==> config.mk <==
export PLATFORM = asap7
export DESIGN_NAME = gng_noise_scaler
export DESIGN_NICKNAME = d
export VERILOG_FILES = /design/src/rtl/gng_noise_scaler.sv
export SDC_FILE = /design/constraint.sdc
export NUM_CORES = 2
export LEC_CHECK = 0
export BUFFER_PORTS_ARGS = -buffer_cell BUFx2_ASAP7_75t_R
export CORE_ASPECT_RATIO = 2
export CORE_MARGIN = 2
export CORE_UTILIZATION = 30
export CORNER = TC
export CTS_CLUSTER_SIZE = 12
export DETAILED_ROUTE_END_ITERATION = 12
export MAX_ROUTING_LAYER = M5
export REMOVE_ABC_BUFFERS = 1
export SLEW_MARGIN = 20
export SYNTH_ARGS = -nofsm -noshare
export SYNTH_HDL_FRONTEND = slang
export SYNTH_SLANG_ARGS = --single-unit
==> constraint.sdc <==
# times in ps, capacitances in fF
create_clock -name clk -period 1345 [get_ports clk]
set_clock_uncertainty 10 [all_clocks]
set_input_delay 67.25 -clock clk [delete_from_list [all_inputs] [get_ports clk]]
set_output_delay 67.25 -clock clk [all_outputs]
set_load 1 [all_outputs]
==> src/rtl/gng_noise_scaler.sv <==
// Scales gng Gaussian samples by sigma into rounded Torus32 error terms behind a credit-limited FIFO.
// Optional tail clamp of gng_data to +/-CLIP_BOUND is compiled in with `define GNG_NOISE_CLIP_EN.
module gng_noise_scaler #(
  parameter int FRAC       = 11,
  parameter int DEPTH      = 16,
  parameter int CNT_W      = 16,
  parameter int CLIP_BOUND = 12288
) (
  input  logic             clk,
  input  logic             rst,
  input  logic             start,
  input  logic [CNT_W-1:0] req_count,
  input  logic [31:0]      sigma,
  output logic             gng_ce,
  input  logic             gng_valid,
  input  logic [31:0]      gng_data,
  output logic             err_valid,
  input  logic             err_ready,
  output logic [31:0]      err_data,
  output logic             busy,
  output logic             done,
  output logic             ovf
);

  // state | meaning
  // IDLE  | waiting for start
  // RUN   | issuing gng credits until req_q have been requested
  // DRAIN | waiting for in-flight samples, pipeline and FIFO to empty
  typedef enum logic [1:0] {IDLE = 2'd0, RUN = 2'd1, DRAIN = 2'd2} state_t;

  localparam int AW = $clog2(DEPTH);
  localparam int OW = AW + 3;
  localparam logic signed [64:0] HALF = 65'sd1 <<< (FRAC - 1);

  if (DEPTH < 4 || (DEPTH & (DEPTH - 1)) != 0 || FRAC < 1 || CLIP_BOUND < 1) begin : g_param_check
    $error("gng_noise_scaler: illegal parameter set");
  end

  state_t state, state_n;

  logic [CNT_W-1:0] req_q, issued, issued_n;
  logic [31:0]      sigma_q;
  logic [AW:0]      inflight, inflight_n;
  logic [AW:0]      fifo_cnt, fifo_cnt_n;
  logic [OW-1:0]    occ_n;
  logic             s1_v, s2_v;
  logic             gv_ok, pop, push_ok, fifo_full;
  logic             start_acc, ce_d, done_d, drained, ovf_set;

  logic signed [31:0] data_in;
  logic signed [64:0] mul_a, mul_b, s1_p, rnd;
  logic [31:0]        s2_e;

  logic [31:0]   mem [DEPTH];
  logic [AW-1:0] wr_ptr, rd_ptr;

  assign busy      = (state != IDLE);
  assign err_valid = (fifo_cnt != '0);
  assign err_data  = err_valid ? mem[rd_ptr] : '0;
  assign fifo_full = (fifo_cnt == (AW+1)'(DEPTH));
  assign pop       = err_valid && err_ready;
  assign push_ok   = s2_v && (!fifo_full || pop);

  // A valid with no outstanding credit is a protocol error; it is flagged and dropped.
  assign gv_ok   = gng_valid && (inflight != '0);
  assign ovf_set = (gng_valid && (inflight == '0)) || (s2_v && fifo_full && !pop);

  // gng_ce is registered, so credit decisions look at next-cycle occupancy.
  assign inflight_n = inflight + (AW+1)'(gng_ce) - (AW+1)'(gv_ok);
  assign fifo_cnt_n = fifo_cnt + (AW+1)'(push_ok) - (AW+1)'(pop);
  assign issued_n   = issued + CNT_W'(gng_ce);
  assign occ_n      = OW'(fifo_cnt_n) + OW'(gv_ok) + OW'(s1_v) + OW'(inflight_n);
  assign drained    = (inflight == '0) && !s1_v && !s2_v && (fifo_cnt_n == '0);

`ifdef GNG_NOISE_CLIP_EN
  localparam logic signed [31:0] CLIP_HI = 32'(CLIP_BOUND);
  localparam logic signed [31:0] CLIP_LO = -CLIP_HI;

  always_comb begin
    data_in = $signed(gng_data);
    if ($signed(gng_data) > CLIP_HI)      data_in = CLIP_HI;
    else if ($signed(gng_data) < CLIP_LO) data_in = CLIP_LO;
  end
`else
  assign data_in = $signed(gng_data);
`endif

  assign mul_a = {{33{data_in[31]}}, data_in};
  assign mul_b = {33'd0, sigma_q};
  assign rnd   = s1_p + HALF;

  always_comb begin
    state_n   = state;
    start_acc = 1'b0;
    done_d    = 1'b0;
    ce_d      = 1'b0;
    case (state)
      IDLE: begin
        if (start) begin
          start_acc = 1'b1;
          state_n   = RUN;
        end
      end
      RUN: begin
        if ((issued == req_q) && !gng_ce) state_n = DRAIN;
        ce_d = (issued_n < req_q) && (occ_n < OW'(DEPTH));
      end
      DRAIN: begin
        if (drained) begin
          done_d  = 1'b1;
          state_n = IDLE;
        end
      end
      default: state_n = IDLE;
    endcase
  end

  always_ff @(posedge clk) begin
    if (rst) begin
      state    <= IDLE;
      req_q    <= '0;
      sigma_q  <= '0;
      issued   <= '0;
      inflight <= '0;
      gng_ce   <= 1'b0;
      done     <= 1'b0;
      ovf      <= 1'b0;
    end else begin
      state    <= state_n;
      gng_ce   <= ce_d;
      done     <= done_d;
      inflight <= inflight_n;
      ovf      <= (ovf && !start_acc) | ovf_set;
      if (start_acc) begin
        req_q   <= req_count;
        sigma_q <= sigma;
        issued  <= '0;
      end else begin
        issued  <= issued_n;
      end
    end
  end

  // Full-width product; e keeps only bits [FRAC+31:FRAC] since the torus wraps mod 2^32.
  always_ff @(posedge clk) begin
    if (rst) begin
      s1_v <= 1'b0;
      s2_v <= 1'b0;
      s1_p <= '0;
      s2_e <= '0;
    end else begin
      s1_v <= gv_ok;
      s2_v <= s1_v;
      if (gv_ok) s1_p <= mul_a * mul_b;
      if (s1_v)  s2_e <= rnd[FRAC+31:FRAC];
    end
  end

  always_ff @(posedge clk) begin
    if (rst) begin
      wr_ptr   <= '0;
      rd_ptr   <= '0;
      fifo_cnt <= '0;
    end else begin
      if (push_ok) wr_ptr <= wr_ptr + 1'b1;
      if (pop)     rd_ptr <= rd_ptr + 1'b1;
      fifo_cnt <= fifo_cnt_n;
    end
  end

  always_ff @(posedge clk) begin
    if (push_ok) mem[wr_ptr] <= s2_e;
  end

endmodule

==> results.ini <==
[die]
io_pins = 122
dieArea_sq_um = 3210
rows = 273
die_x_um = 41.1
dieHeight_um = 78.1
core-area_sq_um = 2730
start_util_pct = 30.2

[place]
hpwlAfterDp_um = 16300
pre_cts_ws_ps = 190
io_buffers = 121
routabilityCongestion = 0.678

[clock_network]
clk_latency_ps = 102
tritoncts = built
clock_path_buffers = 3
cts_setup_buffers = 0
cts-root-buf = BUFx16f
clk_pin_slew_ps = 16
cts_made_buffers = 61
htreeDepth = 2
cts.sinks = 670

[synth]
yosys-top-cells-area = DFFHQNx1 (24%), FAx1 (17%), INVx1 (8.4%)
yosysTopAreaCell = DFFHQNx1
avgSynthCellArea_sq_um = 0.114
ys.flop_type = DFFHQNx1
synth_cell_type_count = 39
ys_seq_area_share_pct = 23.7
synth_top_area_share_pct = 23.7
synth_area_sq_um = 824
ys_warn_count = 1
ys_ff_latch = 670
syn_inst = 7224
async_reset_ff_share_pct = 0

[global_route]
grt_max_degree = 102
grt_pass1_vias = 55000
overflow = 0
grt_first_pass_wirelength_um = 32500
grtUsageTotal_pct = 10.5

[critical_path]
crit_type = flop to flop
endpoint_kind = flop
crit_required_ps = 1407
crit_arrival_ps = 1242
path_max_fanout = 31
ff2ff_setup_slack_ps = 165
crit_path_start_kind = flop

[drt]
drtIter0Drc = 1317
drt_wl_total_um = 22100
wl_m2_um = 6550
wl_m4_um = 1560
ant_nets = 0
firstDrtPassIters = 4
wl_m3_um = 13400
drc_errors = 0
wl_per_cell_um = 2.84
viasPerCell = 7.34
vias = 57100

[cells_and_area]
syn_to_final_growth_pct = 4.38
antenna_cells = 0
drive_above_1_share_pct = 33.5
nFillCells = 12500
final_nets = 7843
post-route-util_pct = 31.5

[sta]
max_freq_mhz = 847
final.setup.tns_ps = 0
min_period_over_period_pct = 87.7
postLayoutSetupSlackWorst_ps = 165
finalCriticalPeriod_ps = 1180
hold_violations = 0
setup_viol = 0
slew_viol_final = 0
rsz0062_at_grt = no
worst_pin_slew_ps = 267
relSlewSlack_pct = 16.6

[hold_path]
hold_path.class = input pin to flop

[flow_run]
max-cap-violations = 0

[outcome]
status = complete, no violations

[registers in the layout, indices dropped and copies added (netlist names), named ones only]
name and cells:
req_q 16, issued 16, fifo_cnt 5, s1_v 1, gng_ce 1, s2_v 1, inflight 5, mem 512
done 1, state 2, s1_p 33, s2_e 32, wr_ptr 4, rd_ptr 4, sigma_q 32, ovf 1
[timing repair]
item,CTS,global route
hold buffers,87,0
setup endpoints to repair,0,0
resized for setup,0,0
hold endpoints to repair,48,0
[area by class of cell]
type                       instances  area (sq um)  area share, %
clock inverter                     3          1.49          0.173
multi-input combinational       4460           522           60.7
sequential                       670           195           22.7
clock buffer                      73          27.0           3.14
tap                              683          19.9           2.32
inverter                        1587          69.5           8.08
timing repair buffer             301          24.5           2.85
[metrics by stage]
step	cells	area [sq um]	hold slack (ps)
3_3_place_gp	7612	825	42.6
5_1_grt	7777	860	7.38
3_5_place_dp	7612	825	43.2
4_1_cts	7775	859	0.462
2_1_floorplan	6717	787	41.6
6_report	7777	860	12.4
[cell usage in the layout, fill, tap and decap left out, drive strengths merged, types with 4 or more instances in the layout]
cell type / count
AND2: 773
AND3: 332
AND4: 15
AND5: 5
AO21: 183
AO211: 4
AO32: 26
AOI21: 249
AOI211: 4
BUF: 374
DFFHQN: 670
FA: 677
INV: 1587
MAJ: 55
NAND2: 609
NAND3: 4
NOR2: 105
NOR3: 5
OA21: 381
OA211: 405
OA22: 4
OA31: 4
OAI21: 20
OAI22: 7
OR2: 89
OR3: 197
OR4: 13
OR5: 7
XNOR2: 171
XOR2: 103
[Yosys cell counts, types with 105 or more instances]
cell type  count
AND2x2       773
XNOR2x2      170
NAND2x1      609
OA21x2       381
OA211x2      405
BUFx2        506
AOI21x1      249
FAx1         677
AO21x1       183
NOR2x1       105
INVx1       1587
DFFHQNx1     670
OR3x1        197
AND3x1       332
[metal layers]
metal	global-route usage, %	share of wire, %
M3	21.0	61
M5	1.51	2.8
M7	-	0
M2	14.7	30
M4	1.13	7.0
M6	-	0
[critical path: stages (launching register included)]
cell      delay, ps
DFFHQNx1         72
INVx1           112
AND2x2           45
FAx1             39
INVx1            19
FAx1             42
INVx1            19
FAx1             83
XOR2x2           53
FAx1             46
INVx1            23
FAx1             43
INVx1            20
FAx1             46
INVx1            22
FAx1             89
XOR2x2           58
AND2x2           26
INVx1            14
OA21x2           29
MAJx2            30
MAJx2            28
OA21x2           27
OR4x1            37
OA211x2          36
OA21x2           19
XOR2x2           27
OAI22x1          14
[path summary, 6_finish.rpt]
check                                             start  cells past startpoint                  endpoint
worst max-delay path            sigma_q[5]$_SDFFE_PP0P_                     27     s1_p[39]$_SDFFE_PP0P_
worst min-delay path                          sigma[12]                      3  sigma_q[12]$_SDFFE_PP0P_
worst max register to register  sigma_q[5]$_SDFFE_PP0P_                     27     s1_p[39]$_SDFFE_PP0P_
worst min register to register     mem[7][26]$_DFFE_PP_                      1      mem[7][26]$_DFFE_PP_
[kinds of logic (layout without fill, tap and decap cells)]
family                   after synthesis  in the layout  share of synthesized area, %
AO/OA/AOI/OAI                       1300           1300                          17.3
XOR/XNOR                             274            274                          5.34
adder cells (fa/ha/maj)              732            732                          17.7
buffers and inverters               2094           1964                          12.9
flip-flops                           670            670                          23.7
AND/OR/NAND/NOR                     2154           2154                          23.0
Power is left out: the tool's default activity adds up to more than one toggle a clock period on the data nets, which glitch-free logic cannot reach.
